<file path="src/rtl/l1_result_streamer_pkg.sv">
// Shared types and constants for the layer-1 result streamer.
package l1s_pkg;

    localparam int PIX_W       = 13;
    localparam int FRAME_BEATS = 1024;
    localparam int L1_BASE     = 0;

    typedef logic [PIX_W-1:0] pix_t;

    typedef enum logic [1:0] {
        IDLE,
        STREAM,
        DRAIN,
        DONE
    } state_t;

endpackage

</file>
<file path="src/rtl/l1_result_streamer_if.sv">
// Valid/ready pixel stream carrying the layer-1 map out of the streamer.
interface l1_result_streamer_if #(
    parameter int DATA_W = l1s_pkg::PIX_W
);
    logic              m_valid;
    logic              m_ready;
    logic [DATA_W-1:0] m_data;
    logic              m_last;

    modport master (output m_valid, output m_data, output m_last, input m_ready);
    modport slave  (input m_valid, input m_data, input m_last, output m_ready);
endinterface

</file>
<file path="src/rtl/l1_result_streamer_fifo2.sv">
// Two-entry FIFO with flush; the caller's credit logic guarantees it never overflows.
module stream_fifo2 #(
    parameter int W = 13
) (
    input  logic         clk,
    input  logic         reset,
    input  logic         push,
    input  logic [W-1:0] push_data,
    input  logic         pop,
    input  logic         flush,
    output logic [1:0]   count,
    output logic [W-1:0] head
);
    logic [W-1:0] mem_q [2];
    logic [W-1:0] mem_d [2];
    logic         rd_ptr_q, rd_ptr_d;
    logic         wr_ptr_q, wr_ptr_d;
    logic [1:0]   count_q, count_d;

    // NOTE: every _d takes its _q as the default first, so no path leaves it unassigned (no latch).
    always_comb begin
        mem_d    = mem_q;
        rd_ptr_d = rd_ptr_q;
        wr_ptr_d = wr_ptr_q;
        count_d  = count_q;
        if (flush) begin
            rd_ptr_d = 1'b0;
            wr_ptr_d = 1'b0;
            count_d  = 2'd0;
        end else begin
            if (push) begin
                mem_d[wr_ptr_q] = push_data;
                wr_ptr_d        = ~wr_ptr_q;
            end
            if (pop) begin
                rd_ptr_d = ~rd_ptr_q;
            end
            count_d = count_q + {1'b0, push} - {1'b0, pop};
        end
    end

    // NOTE: non-blocking only in clocked logic; the two data words are reset too so head is never X.
    always_ff @(posedge clk or negedge reset) begin
        if (!reset) begin
            mem_q    <= '{default: '0};
            rd_ptr_q <= 1'b0;
            wr_ptr_q <= 1'b0;
            count_q  <= 2'd0;
        end else begin
            mem_q    <= mem_d;
            rd_ptr_q <= rd_ptr_d;
            wr_ptr_q <= wr_ptr_d;
            count_q  <= count_d;
        end
    end

    assign count = count_q;
    assign head  = mem_q[rd_ptr_q];

endmodule

</file>
<file path="src/rtl/l1_result_streamer.sv">
// Streams layer 1 out of the layer memory in raster order after the conv engine
// finishes, and accumulates per-frame max and sum of the accepted beats.
module l1_result_streamer
    import l1s_pkg::*;
#(
    parameter int MAP_W  = 32,
    parameter int DATA_W = PIX_W,
    parameter int ADDR_W = 12,
    parameter int SUM_W  = 23
) (
    input  logic                 clk,
    input  logic                 reset,
    input  logic                 conv_busy,
    output logic                 l1_csel,
    output logic                 l1_rd,
    output logic [ADDR_W-1:0]    l1_addr,
    input  logic [DATA_W-1:0]    l1_rdata,
    l1_result_streamer_if.master m_axis,
    output logic                 done,
    output logic                 err_overrun,
    output logic [DATA_W-1:0]    frame_max,
    output logic [SUM_W-1:0]     frame_sum
);
    localparam int               CNT_W    = $clog2(MAP_W * MAP_W);
    localparam logic [CNT_W-1:0] LAST_IDX = CNT_W'(MAP_W * MAP_W - 1);

    state_t            state_q, state_d;
    logic              busy_q, busy_d;
    logic              inflight_q, inflight_d;
    logic              err_q, err_d;
    logic [CNT_W-1:0]  rd_cnt_q, rd_cnt_d;
    logic [CNT_W-1:0]  beat_cnt_q, beat_cnt_d;
    logic [DATA_W-1:0] max_q, max_d;
    logic [SUM_W-1:0]  sum_q, sum_d;

    logic [1:0]        fifo_count;
    logic [DATA_W-1:0] fifo_head;
    logic              fifo_nempty, fifo_push, fifo_pop;
    logic              m_valid, m_last, xfer;
    logic [DATA_W-1:0] m_data;
    logic              trigger, active, abort, credit_ok;

    assign trigger = busy_q & ~conv_busy;
    assign active  = (state_q == STREAM) || (state_q == DRAIN);
    assign abort   = active & conv_busy;

    // Returning read data bypasses an empty FIFO so the first beat is valid the cycle it arrives.
    assign fifo_nempty = (fifo_count != 2'd0);
    assign m_valid     = fifo_nempty | inflight_q;
    assign m_data      = fifo_nempty ? fifo_head : (inflight_q ? l1_rdata : '0);
    assign m_last      = m_valid & (beat_cnt_q == LAST_IDX);
    assign xfer        = m_valid & m_axis.m_ready;
    assign fifo_push   = inflight_q & ~(~fifo_nempty & m_axis.m_ready);
    assign fifo_pop    = fifo_nempty & m_axis.m_ready;
    assign credit_ok   = ({1'b0, fifo_count} + {2'b00, inflight_q}) < 3'd2;

    stream_fifo2 #(.W(DATA_W)) u_fifo (
        .clk       (clk),
        .reset     (reset),
        .push      (fifo_push),
        .push_data (l1_rdata),
        .pop       (fifo_pop),
        .flush     (abort),
        .count     (fifo_count),
        .head      (fifo_head)
    );

    always_comb begin
        state_d    = state_q;
        busy_d     = conv_busy;
        rd_cnt_d   = rd_cnt_q;
        beat_cnt_d = beat_cnt_q;
        max_d      = max_q;
        sum_d      = sum_q;
        err_d      = 1'b0;
        l1_rd      = 1'b0;

        if (xfer) begin
            beat_cnt_d = beat_cnt_q + CNT_W'(1);
            if (m_data > max_q) max_d = m_data;
            sum_d = sum_q + SUM_W'(m_data);
        end

        unique case (state_q)
            IDLE: begin
                if (trigger) begin
                    state_d    = STREAM;
                    rd_cnt_d   = '0;
                    beat_cnt_d = '0;
                    max_d      = '0;
                    sum_d      = '0;
                end
            end
            STREAM: begin
                if (credit_ok && !conv_busy) begin
                    l1_rd    = 1'b1;
                    rd_cnt_d = rd_cnt_q + CNT_W'(1);
                    if (rd_cnt_q == LAST_IDX) state_d = DRAIN;
                end
            end
            DRAIN:   if (xfer && m_last) state_d = DONE;
            DONE:    state_d = IDLE;
            default: state_d = IDLE;
        endcase

        // No read is issued while conv_busy is high, so nothing is left in flight after an abort.
        if (abort) begin
            state_d = IDLE;
            err_d   = 1'b1;
        end
    end

    assign inflight_d = l1_rd;

    always_ff @(posedge clk or negedge reset) begin
        if (!reset) begin
            state_q    <= IDLE;
            busy_q     <= 1'b0;
            inflight_q <= 1'b0;
            err_q      <= 1'b0;
            rd_cnt_q   <= '0;
            beat_cnt_q <= '0;
            max_q      <= '0;
            sum_q      <= '0;
        end else begin
            state_q    <= state_d;
            busy_q     <= busy_d;
            inflight_q <= inflight_d;
            err_q      <= err_d;
            rd_cnt_q   <= rd_cnt_d;
            beat_cnt_q <= beat_cnt_d;
            max_q      <= max_d;
            sum_q      <= sum_d;
        end
    end

    assign l1_csel        = active;
    assign l1_addr        = ADDR_W'(L1_BASE) + ADDR_W'(rd_cnt_q);
    assign done           = (state_q == DONE);
    assign err_overrun    = err_q;
    assign frame_max      = max_q;
    assign frame_sum      = sum_q;
    assign m_axis.m_valid = m_valid;
    assign m_axis.m_data  = m_data;
    assign m_axis.m_last  = m_last;

endmodule

</file>
<file path="src/flat_wrapper.sv">
// flat-port wrapper written by rule: the top's interface ports become plain ports
module l1_result_streamer_flat import l1s_pkg::*;
#(
    parameter int MAP_W  = 32,
    parameter int DATA_W = PIX_W,
    parameter int ADDR_W = 12,
    parameter int SUM_W  = 23
)
  (clk, reset, conv_busy, l1_csel, l1_rd, l1_addr, l1_rdata, done, err_overrun, frame_max, frame_sum, m_axis_m_valid, m_axis_m_data, m_axis_m_last, m_axis_m_ready);
  l1_result_streamer_if #(.DATA_W(DATA_W)) m_axis_i ();
  input  logic clk;
  input  logic reset;
  input  logic conv_busy;
  output logic l1_csel;
  output logic l1_rd;
  output logic [ADDR_W-1:0] l1_addr;
  input  logic [DATA_W-1:0] l1_rdata;
  output logic done;
  output logic err_overrun;
  output logic [DATA_W-1:0] frame_max;
  output logic [SUM_W-1:0] frame_sum;
  output wire logic [$bits(m_axis_i.m_valid)-1:0] m_axis_m_valid;
  output wire logic [$bits(m_axis_i.m_data)-1:0] m_axis_m_data;
  output wire logic [$bits(m_axis_i.m_last)-1:0] m_axis_m_last;
  input wire logic [$bits(m_axis_i.m_ready)-1:0] m_axis_m_ready;
  assign m_axis_m_valid = m_axis_i.m_valid;
  assign m_axis_m_data = m_axis_i.m_data;
  assign m_axis_m_last = m_axis_i.m_last;
  assign m_axis_i.m_ready = m_axis_m_ready;
  l1_result_streamer #(.MAP_W(MAP_W), .DATA_W(DATA_W), .ADDR_W(ADDR_W), .SUM_W(SUM_W)) u_core (.clk(clk), .reset(reset), .conv_busy(conv_busy), .l1_csel(l1_csel), .l1_rd(l1_rd), .l1_addr(l1_addr), .l1_rdata(l1_rdata), .m_axis(m_axis_i), .done(done), .err_overrun(err_overrun), .frame_max(frame_max), .frame_sum(frame_sum));
endmodule
</file>
<file path="config.mk">
export PLATFORM = asap7
export DESIGN_NAME = l1_result_streamer_flat
export DESIGN_NICKNAME = d
export VERILOG_FILES = /design/src/rtl/l1_result_streamer_pkg.sv /design/src/rtl/l1_result_streamer_if.sv /design/src/rtl/l1_result_streamer_fifo2.sv /design/src/rtl/l1_result_streamer.sv /design/src/flat_wrapper.sv
export SDC_FILE = /design/constraint.sdc
export NUM_CORES = 1
export LEC_CHECK = 0
export ABC_AREA = 1
export BUFFER_PORTS_ARGS = -buffer_cell BUFx2_ASAP7_75t_R
export CORE_MARGIN = 1.5
export CORE_UTILIZATION = 62
export CORNER = TC
export CTS_BUF_LIST = BUFx8_ASAP7_75t_R BUFx16f_ASAP7_75t_R
export CTS_CLUSTER_DIAMETER = 8
export DETAILED_ROUTE_END_ITERATION = 16
export PLACE_DENSITY_LB_ADDON = 0.3
export SLEW_MARGIN = 40
export SYNTH_ARGS = -nofsm -noshare
export SYNTH_HDL_FRONTEND = slang
export SYNTH_SLANG_ARGS = --single-unit
</file>
<file path="constraint.sdc">
# times in ps, capacitances in fF
create_clock -name clk -period 868 [get_ports clk]
set_input_delay 130.2 -clock clk [delete_from_list [all_inputs] [get_ports clk]]
set_output_delay 130.2 -clock clk [all_outputs]
set_load 1 [all_outputs]
</file>
==> run metrics, run 1 <==
Mapped Area=109 sq um; Nets=1062; Post-CTS Setup Inserts=0; routability cong.=0.587; Peak VDD IR=0.00346 V; first-pass GRT wire length=3500 microns; DP HPWL=1740 microns; Total GRT Usage=0.101; via count=7829; worst skew pair latency=57 ps; Initial Utilization=0.634; CP endpoint kind=register; H-tree levels=3; pwr dens=9380 nW/um^2; post-synthesis register bit count=91; Ys Warns=1; largest net degree at the start of global routing=59; site row count=48; Hold Path Depth=1; most common cell after layout, fill and taps aside=INVx1; Worst EP arrival=536 ps; die area=264 sq um; max cap viols=0; minimum clock period=501 ps; worst setup path class=register to register; static leakage=82.1 nW; port bufs=81; share of layout cells above drive strength 1=0.202; crit start category=register; drt wl/cell=1.90 microns; vias in the first global route=7093; 1st-iter DRT viols=166; Ports=84; Fin. Hold Viols=0; post-synthesis sequential area ratio=0.317; Core Box Area=171 sq um; Worst EP required=903 ps; DRT Wirelength=2180 microns; Antenna Cells=0; worst r2r path cells=13; Slew HR=0.425; Setup TNS=0 ps; Mean Syn Cell Area=0.124 sq um; M2 WL=773 microns; RSZ-0062 raised after global routing=no; Clock Pin Slew Worst Setup and Hold Paths=19 ps; worst hold start=u_core.frame_sum[20]; Hold Path End=u_core.frame_sum[20]; Hold WC Path Type=register to register; Syn-to-layout area delta=12.0%; TritonCTS clock tree=built; clock sink count=91; first-pass iteration count of the detailed router=4; post-route clock period utilization=0.577; most frequent cells in the layout=146 x INVx1, 131 x NOR2x1, 103 x NAND2x1; CTS Buf Count=9; synth unique cells=37; grt ovf=0; Worst Clk Skew=4.44 ps; Die X=16.2 microns; Hold-fix buffers, CTS=0; Synth Instances=879; Residual DRC=0; reg-to-reg setup timing slack=367 ps; Root Buffer=BUFx8; end-of-flow core utilization=0.710; Max Slew Vio Count=0; R2R Path Start=u_core.inflight_q; DR WL M3=1120 microns; outcome=complete, no violations; ANT nets after route=0; Die Y-Extent=16.2 microns; Vias/cell=6.84; final setup vio count=0; Peak Freq=2000 MHz; Clock Tree Buf Depth=2; worst slew pin tran=184 ps; worst flop-to-flop path endpoint=u_core.frame_max[3]; M4 WL=229 microns; crit path max fanout=14; Resize count post-CTS=0
## flip-flops by register name, indices dropped and copies added, names as in the netlist
signal	cells
u_core.busy_q	1
u_core.u_fifo.rd_ptr_q	1
u_core.u_fifo.mem_q	26
u_core.beat_cnt_q	10
u_core.frame_max	13
u_core.u_fifo.count	2
u_core.inflight_q	1
u_core.frame_sum	23
u_core.rd_cnt_q	10
u_core.state_q	2
u_core.u_fifo.wr_ptr_q	1
u_core.err_overrun	1
## worst max path at each step
stage	startpoint	end	slack, ps
after floorplan	l1_rdata[8]	u_core.frame_max[7]	440
after global placement	l1_rdata[7]	u_core.frame_max[1]	371
after detailed placement	l1_rdata[7]	u_core.frame_max[7]	359
after CTS	u_core.inflight_q	u_core.frame_max[7]	370
after global routing	u_core.inflight_q	u_core.frame_max[7]	344
final	u_core.inflight_q	u_core.frame_max[3]	367
## metrics by stage
step	worst slack, ps	instances	hold slack (ps)	instance area (sq um)	total power [mW]
floorplan	440	970	56.0	113	0.959
CTS	370	1143	57.4	121	1.14
finish	367	1145	57.1	122	1.14
global placement	371	1125	57.3	119	1.04
global route	344	1145	59.5	122	1.19
detailed placement	359	1127	58.0	119	1.05
## synthesized netlist by cell type (all sizes together)
master,number,area (sq um)
AND2,22,2.04
AND3,16,1.40
AND4,2,0.204
AND5,1,0.117
AO21,45,3.94
AO32,1,0.117
AOI21,73,8.51
AOI22,2,0.292
BUF,26,3.15
DFFASRHQN,91,34.5
FA,1,0.204
INV,156,7.01
NAND2,119,11.3
NAND3,36,5.77
NOR2,137,12.3
NOR3,3,0.481
OA21,29,2.96
OA211,1,0.117
OAI21,85,9.91
OAI22,2,0.292
OR2,6,0.525
OR3,2,0.175
OR4,1,0.102
OR5,2,0.233
TIEHI,1,0.0437
TIELO,1,0.0437
XOR2,18,2.90
## report_power, final
part	switching (mW)	internal, mW
combinational	0.522	0.308
sequential	0.0481	0.173
clock	0.0499	0.0396
## per-layer routing
metal | GRT usage | vias up | share of wire
M6 | 0 | 0 | 0
M1 | - | 3008 | -
M4 | 0.0289 | 57 | 0.11
M2 | 0.231 | 4309 | 0.35
M5 | 0.0200 | 0 | 0.024
M3 | 0.211 | 455 | 0.52
M7 | 0 | - | 0
## cell type report
class                      instances  area [sq um]
tie                               93          4.07
sequential                        91          34.5
multi-input combinational        604          64.0
inverter                         156          7.03
clock inverter                     7         0.642
clock buffer                       9          1.57
fill                             961          49.7
timing repair buffer              89          7.14
tap                               96          2.80
## cells by family after synthesis
group,after synthesis,share of synthesized area
AND/OR/NAND/NOR,347,0.319
AO/OA/AOI/OAI,238,0.240
buffers and inverters,182,0.0935
flip-flops,91,0.317
XOR/XNOR,18,0.0267
other,2,0.000805
adder cells (fa/ha/maj),1,0.00188
## worst max-delay path, stage by stage (launching register included)
cell and delay [ps]:
DFFASRHQNx1 124, INVx2 42, NAND2x1 26, INVx1 13, NAND2x1 27, AOI21x1 24, OR2x2 28, NOR2x1 13
NAND2x1 18, NOR2x2 19, INVx2 12, OAI21x1 86, NAND3x1 24, AOI21x1 17
Note: power is estimated with default switching activity, not from simulation.
==> run 2, diff against run 1 <==
--- a/config.mk
+++ b/config.mk
@@ -8,7 +8,7 @@
 export ABC_AREA = 1
 export BUFFER_PORTS_ARGS = -buffer_cell BUFx2_ASAP7_75t_R
 export CORE_MARGIN = 1.5
-export CORE_UTILIZATION = 62
+export CORE_UTILIZATION = 55
 export CORNER = TC
 export CTS_BUF_LIST = BUFx8_ASAP7_75t_R BUFx16f_ASAP7_75t_R
 export CTS_CLUSTER_DIAMETER = 8
==> constraint.sdc (replaced) <==
# times in ps, capacitances in fF
create_clock -name clk -period 460 [get_ports clk]
set_input_delay 69 -clock clk [delete_from_list [all_inputs] [get_ports clk]]
set_output_delay 69 -clock clk [all_outputs]
set_load 1 [all_outputs]
==> run metrics, run 2 (synthesis results as in run 1) <==
reg-to-reg setup timing slack=19 ps (was 367 ps); Initial Utilization=0.562 (was 0.634); Vias/cell=6.61 (was 6.84); first-pass GRT wire length=3540 microns (was 3500 microns); grt M3 use=0.197 (was 0.211); Max Slew Vio Count=0 (unchanged); worst flop-to-flop path endpoint=u_core.frame_max[10] (was u_core.frame_max[3]); worst slew pin tran=122 ps (was 184 ps); GR Util M2=0.213 (was 0.231); pwr dens=17700 nW/um^2 (was 9380 nW/um^2); Slew HR=0.618 (was 0.425); Crit path max-delay family=simple AND/OR/NAND/NOR gates (unchanged); most used routing layer=M2 (unchanged); Ports=84 (unchanged); multi-input logic area=64.1 sq um (was 64.0 sq um); port bufs=81 (unchanged); worst setup path end=u_core.frame_max[10] (was u_core.frame_max[3]); worst skew pair latency=56 ps (was 57 ps); CP max stage delay=79 ps (was 124 ps); minimum clock period=441 ps (was 501 ps); first-pass iteration count of the detailed router=4 (unchanged); clock network power share=0.074 (was 0.078); 1st-iter DRT viols=126 (was 166); site row count=51 (was 48); CTS Buf Count=9 (unchanged); Hold WC Path Type=input pin to async pin (was register to register); Peak VDD IR=0.00601 V (was 0.00346 V); R2R Path Start=u_core.u_fifo.count[1] (was u_core.inflight_q); max cap viols=0 (unchanged); fillcell total=1094 (was 961); end-of-flow core utilization=0.636 (was 0.710); CP Buf/Inv Count=3 (unchanged); post-route clock period utilization=0.959 (was 0.577); outcome=complete, no violations (unchanged); most frequent cells in the layout=148 x INVx1, 131 x NOR2x1, 102 x NAND2x1 (was 146 x INVx1, 131 x NOR2x1, 103 x NAND2x1); pre-CTS setup slack=18.8 ps (was 359 ps); Die Y-Extent=17.1 microns (was 16.2 microns); Clock Pin Slew Worst Setup and Hold Paths=20 ps (was 19 ps); Internal Power=1.01 mW (was 0.521 mW); Root Buffer=BUFx8 (unchanged); Hold-fix buffers, CTS=0 (unchanged); largest net degree at the start of global routing=58 (was 59); most common cell after layout, fill and taps aside=INVx1 (unchanged); combinational power share=0.733 (was 0.728); Total GRT Usage=0.0943 (was 0.101); TritonCTS clock tree=built (unchanged); Top reg by flops=u_core.u_fifo.mem_q (unchanged); CP max stage cell=DFFASRHQNx1 (unchanged); sw frac=0.538 (was 0.543); Fin. Hold Viols=0 (unchanged); share of layout cells above drive strength 1=0.212 (was 0.202); Antenna Cells=0 (unchanged); Setup TNS=0 ps (unchanged); crit path max fanout=22 (was 14); Clock Tree Buf Depth=2 (unchanged); Worst Clk Skew=3.93 ps (was 4.44 ps); via count=7698 (was 7829); H-tree levels=3 (unchanged); drt wl/cell=1.89 microns (was 1.90 microns); final setup vio count=0 (unchanged); die area=291 sq um (was 264 sq um); DRT Wirelength=2200 microns (was 2180 microns); Pwr Total=2.18 mW (was 1.14 mW); crit start category=register (unchanged); worst r2r path cells=12 (was 13); Cell Chain, Critical Path=AND2x6 -> BUFx3 -> NAND2x2 -> INVx1 -> OAI21x1 -> AOI22x1 -> NAND2x1 -> NOR2x2 -> AOI21x1 -> BUFx3 -> NAND3x1 -> AOI21x1 (was INVx2 -> NAND2x1 -> INVx1 -> NAND2x1 -> AOI21x1 -> OR2x2 -> NOR2x1 -> NAND2x1 -> NOR2x2 -> INVx2 -> OAI21x1 -> NAND3x1 -> AOI21x1); Nets=1076 (was 1062); max reg flops=26 (unchanged); Worst EP required=494 ps (was 903 ps); Core Box Area=193 sq um (was 171 sq um); static leakage=83.4 nW (was 82.1 nW); Syn-to-layout area delta=13.2% (was 12.0%); Residual DRC=0 (unchanged); Seq pwr share=0.193 (was 0.194); Storage cell area=34.5 sq um (unchanged); Die X=17.1 microns (was 16.2 microns); ANT nets after route=0 (unchanged); CP Depth=12 (was 13); routability cong.=0.594 (was 0.587); RSZ-0062 raised after global routing=no (unchanged); grt ovf=0 (unchanged); vias in the first global route=7305 (was 7093); setup ws final=19.0 ps (was 367 ps); dpl cell area=120 sq um (was 119 sq um); clock sink count=91 (unchanged); NetSw=1.17 mW (was 0.620 mW); worst setup path class=register to register (unchanged); DP HPWL=1780 microns (was 1740 microns); CP endpoint kind=register (unchanged); finished layout cell area=123 sq um (was 122 sq um); M4 Use GR=0.0246 (was 0.0289); Worst Setup SP=u_core.u_fifo.count[1] (was u_core.inflight_q); Peak Freq=2270 MHz (was 2000 MHz); Worst EP arrival=475 ps (was 536 ps)
[run 2: per-layer routing]
layer | wire length [microns] | up-vias
M7 | 0 | -
M6 | 0 | 0
M5 | 58 | 0
M4 | 220 | 56
M3 | 1120 | 380
M2 | 808 | 4227
M1 | - | 3035
[run 2: worst min-delay path by stage]
stage	from	to	cells past startpoint
final	reset	u_core.frame_sum[20]	1
after global routing	reset	u_core.frame_sum[20]	1
after CTS	conv_busy	u_core.busy_q	1
after detailed placement	u_core.frame_sum[20]	u_core.frame_sum[20]	1
after global placement	u_core.frame_sum[20]	u_core.frame_sum[20]	1
after floorplan	reset	u_core.beat_cnt_q[0]	0
[run 2: area by class of cell]
class	instances	area share
Inverter	156	0.0570
Sequential cell	91	0.280
Multi-Input combinational cell	604	0.521
Clock buffer	9	0.0128
Timing Repair Buffer	103	0.0675
Tie cell	93	0.0331
Clock inverter	7	0.00438
Tap cell	102	0.0242
[run 2: power by group through the flow]
| stage | clock network (mW) | registers (mW) | logic (mW) |
|---|---|---|---|
| detailed placement | 0 | 0.424 | 1.59 |
| floorplan | 0 | 0.409 | 1.40 |
| global route | 0.172 | 0.425 | 1.67 |
| global placement | 0 | 0.423 | 1.58 |
| finish | 0.162 | 0.419 | 1.59 |
| CTS | 0.164 | 0.419 | 1.60 |
[run 2: worst register-to-register path, stage by stage (launching register included)]
cell	delay, ps
DFFASRHQNx1	79
AND2x6	49
BUFx3	45
NAND2x2	24
INVx1	25
OAI21x1	25
AOI22x1	21
NAND2x1	29
NOR2x2	22
AOI21x1	21
BUFx3	44
NAND3x1	21
AOI21x1	15
[run 2: metrics by stage]
stage / hold slack, ps / std cells
3_3_place_gp: 58.0 / 1147
4_1_cts: 18.4 / 1163
6_report: 12.8 / 1165
3_5_place_dp: 59.0 / 1147
2_1_floorplan: 47.8 / 970
5_1_grt: 10.7 / 1165
[run 2: timing repair]
action                                  CTS  global route
resized for setup                         0             2
setup buffers                             0             0
endpoints found under the setup margin    0            13
==> run 3, diff against run 2 <==
--- a/config.mk
+++ b/config.mk
@@ -10,10 +10,10 @@
 export CORE_MARGIN = 1.5
 export CORE_UTILIZATION = 55
 export CORNER = TC
-export CTS_BUF_LIST = BUFx8_ASAP7_75t_R BUFx16f_ASAP7_75t_R
 export CTS_CLUSTER_DIAMETER = 8
 export DETAILED_ROUTE_END_ITERATION = 16
-export PLACE_DENSITY_LB_ADDON = 0.3
+export HOLD_SLACK_MARGIN = 3.0
+export PLACE_DENSITY = 0.8
 export SLEW_MARGIN = 40
 export SYNTH_ARGS = -nofsm -noshare
 export SYNTH_HDL_FRONTEND = slang
==> run metrics, run 3 (synthesis results as in run 1) <==
share of layout cells above drive strength 1=0.215 (was 0.212); Core Box Area=193 sq um (unchanged); via count=7877 (was 7698); Die X=17.1 microns (unchanged); site row count=51 (unchanged); static leakage=83.6 nW (was 83.4 nW); Worst Clk Skew=5.89 ps (was 3.93 ps); outcome=complete, no violations (unchanged); clock network power share=0.066 (was 0.074); TritonCTS clock tree=built (unchanged); fin cells=1169 (was 1165); DP HPWL=1770 microns (was 1780 microns); most frequent cells in the layout=147 x INVx1, 131 x NOR2x1, 103 x NAND2x1 (was 148 x INVx1, 131 x NOR2x1, 102 x NAND2x1); worst slew pin tran=119 ps (was 122 ps); Residual DRC=0 (unchanged); Initial Utilization=0.562 (unchanged); Seq pwr share=0.193 (about the same); worst skew pair latency=69 ps (was 56 ps); clock sink count=91 (unchanged); pwr dens=17500 nW/um^2 (was 17700 nW/um^2); Ports=84 (unchanged); drt wl/cell=1.89 microns (about the same); Worst EP arrival=488 ps (was 475 ps); RSZ-0062 raised after global routing=no (unchanged); Clock Pin Slew Worst Setup and Hold Paths=29 ps (was 20 ps); first-pass iteration count of the detailed router=4 (unchanged); Clock Tree Buf Depth=2 (unchanged); M4 Use GR=0.0266 (was 0.0246); most used routing layer=M2 (unchanged); placed cells=1149 (was 1147); post-route clock period utilization=0.953 (was 0.959); Top reg by flops=u_core.u_fifo.mem_q (unchanged); Vias/cell=6.74 (was 6.61); Setup TNS=0 ps (unchanged); largest net degree at the start of global routing=92 (was 58); Resize count post-CTS=0 (unchanged); ANT nets after route=0 (unchanged); CP endpoint kind=register (unchanged); grt M3 use=0.192 (was 0.197); port bufs=81 (unchanged); Worst EP required=510 ps (was 494 ps); Die Y-Extent=17.1 microns (unchanged); WHS=14.1 ps (was 12.8 ps); Pwr Total=2.15 mW (was 2.18 mW); sw frac=0.543 (was 0.538); Syn-to-layout area delta=13.4% (was 13.2%); worst setup path class=register to register (unchanged); GR Util M2=0.222 (was 0.213); combinational power share=0.742 (was 0.733); max cap viols=0 (unchanged); grt ovf=0 (unchanged); Root Buffer=BUFx4 (was BUFx8); end-of-flow core utilization=0.638 (was 0.636); Antenna Cells=0 (unchanged); H-tree levels=3 (unchanged); max reg flops=26 (unchanged); Peak VDD IR=0.00620 V (was 0.00601 V); Internal Power=0.984 mW (was 1.01 mW); crit start category=register (unchanged); NetSw=1.17 mW (about the same); minimum clock period=438 ps (was 441 ps); Hold WC Path Type=input pin to async pin (unchanged); Slew HR=0.627 (was 0.618); Fin. Hold Viols=0 (unchanged); Total GRT Usage=0.0948 (was 0.0943); DRT Wirelength=2210 microns (was 2200 microns); final setup vio count=0 (unchanged); crit path max fanout=16 (was 22); first-pass GRT wire length=3560 microns (was 3540 microns); 1st-iter DRT viols=180 (was 126); Nets=1080 (was 1076); fillcell total=1071 (was 1094); CTS Buf Count=9 (unchanged); most common cell after layout, fill and taps aside=INVx1 (unchanged); die area=291 sq um (unchanged); vias in the first global route=7117 (was 7305); routability cong.=0.590 (was 0.594); Max Slew Vio Count=0 (unchanged); Peak Freq=2280 MHz (was 2270 MHz)
==> run 3: layout make-up <==
| cell class | count | area (sq um) | area share |
|---|---|---|---|
| Multi-Input combinational cell | 604 | 64.0 | 0.519 |
| Sequential cell | 91 | 34.5 | 0.280 |
| Timing Repair Buffer | 107 | 8.92 | 0.0723 |
| Inverter | 156 | 7.01 | 0.0569 |
| Tie cell | 93 | 4.07 | 0.0330 |
| Tap cell | 102 | 2.97 | 0.0241 |
| Clock buffer | 10 | 1.09 | 0.00887 |
| Clock inverter | 6 | 0.787 | 0.00638 |
==> run 3: per-layer routing <==
metal	wire [microns]	vias up
M6	0	0
M5	50	0
M2	799	4305
M1	-	3043
M3	1100	475
M4	261	54
M7	0	-
==> run 3: repair_timing <==
item | 4_1_cts | 5_1_grt
setup buffers | 0 | 0
endpoints found under the setup margin | 0 | 0
hold endpoints to repair | 1 | 3
hold buffers | 1 | 1
==> run 3: power by group through the flow <==
stage	logic, mW	clock network [mW]	registers, mW
5_1_grt	1.68	0.150	0.421
4_1_cts	1.60	0.143	0.415
6_report	1.60	0.142	0.415
3_5_place_dp	1.59	0	0.422
2_1_floorplan	1.40	0	0.409
3_3_place_gp	1.58	0	0.421
==> run 3: metrics by stage <==
stage,area (sq um),worst slack (ps)
global placement,120,32.3
finish,123,21.8
detailed placement,120,26.4
floorplan,113,49.4
CTS,122,24.0
global route,123,2.27
==> run 3: worst paths after layout <==
path,start,to,slack [ps],depth (start not counted)
worst max-delay path,u_core.u_fifo.count[1],u_core.frame_sum[22],22,12
min in group clk,l1_rdata[6],u_core.u_fifo.mem_q[19],19,2
worst min-delay path,reset,u_core.beat_cnt_q[7],14,3
max in group asynchronous,reset,u_core.u_fifo.mem_q[10],333,5
worst min register to register,u_core.frame_sum[20],u_core.frame_sum[20],59,1
worst max register to register,u_core.u_fifo.count[1],u_core.frame_sum[22],22,12
==> run 3: critical path: stages, from the launching register on <==
cell         delay, ps
DFFASRHQNx1         83
NAND2x2             64
NOR2x1              36
INVx1               23
NAND2x2             26
NAND2x1             34
OAI21x1             21
NAND2x1             21
NAND2x1             20
OAI21x1             28
AOI21x1             21
AND2x2              28
NOR2x2              10
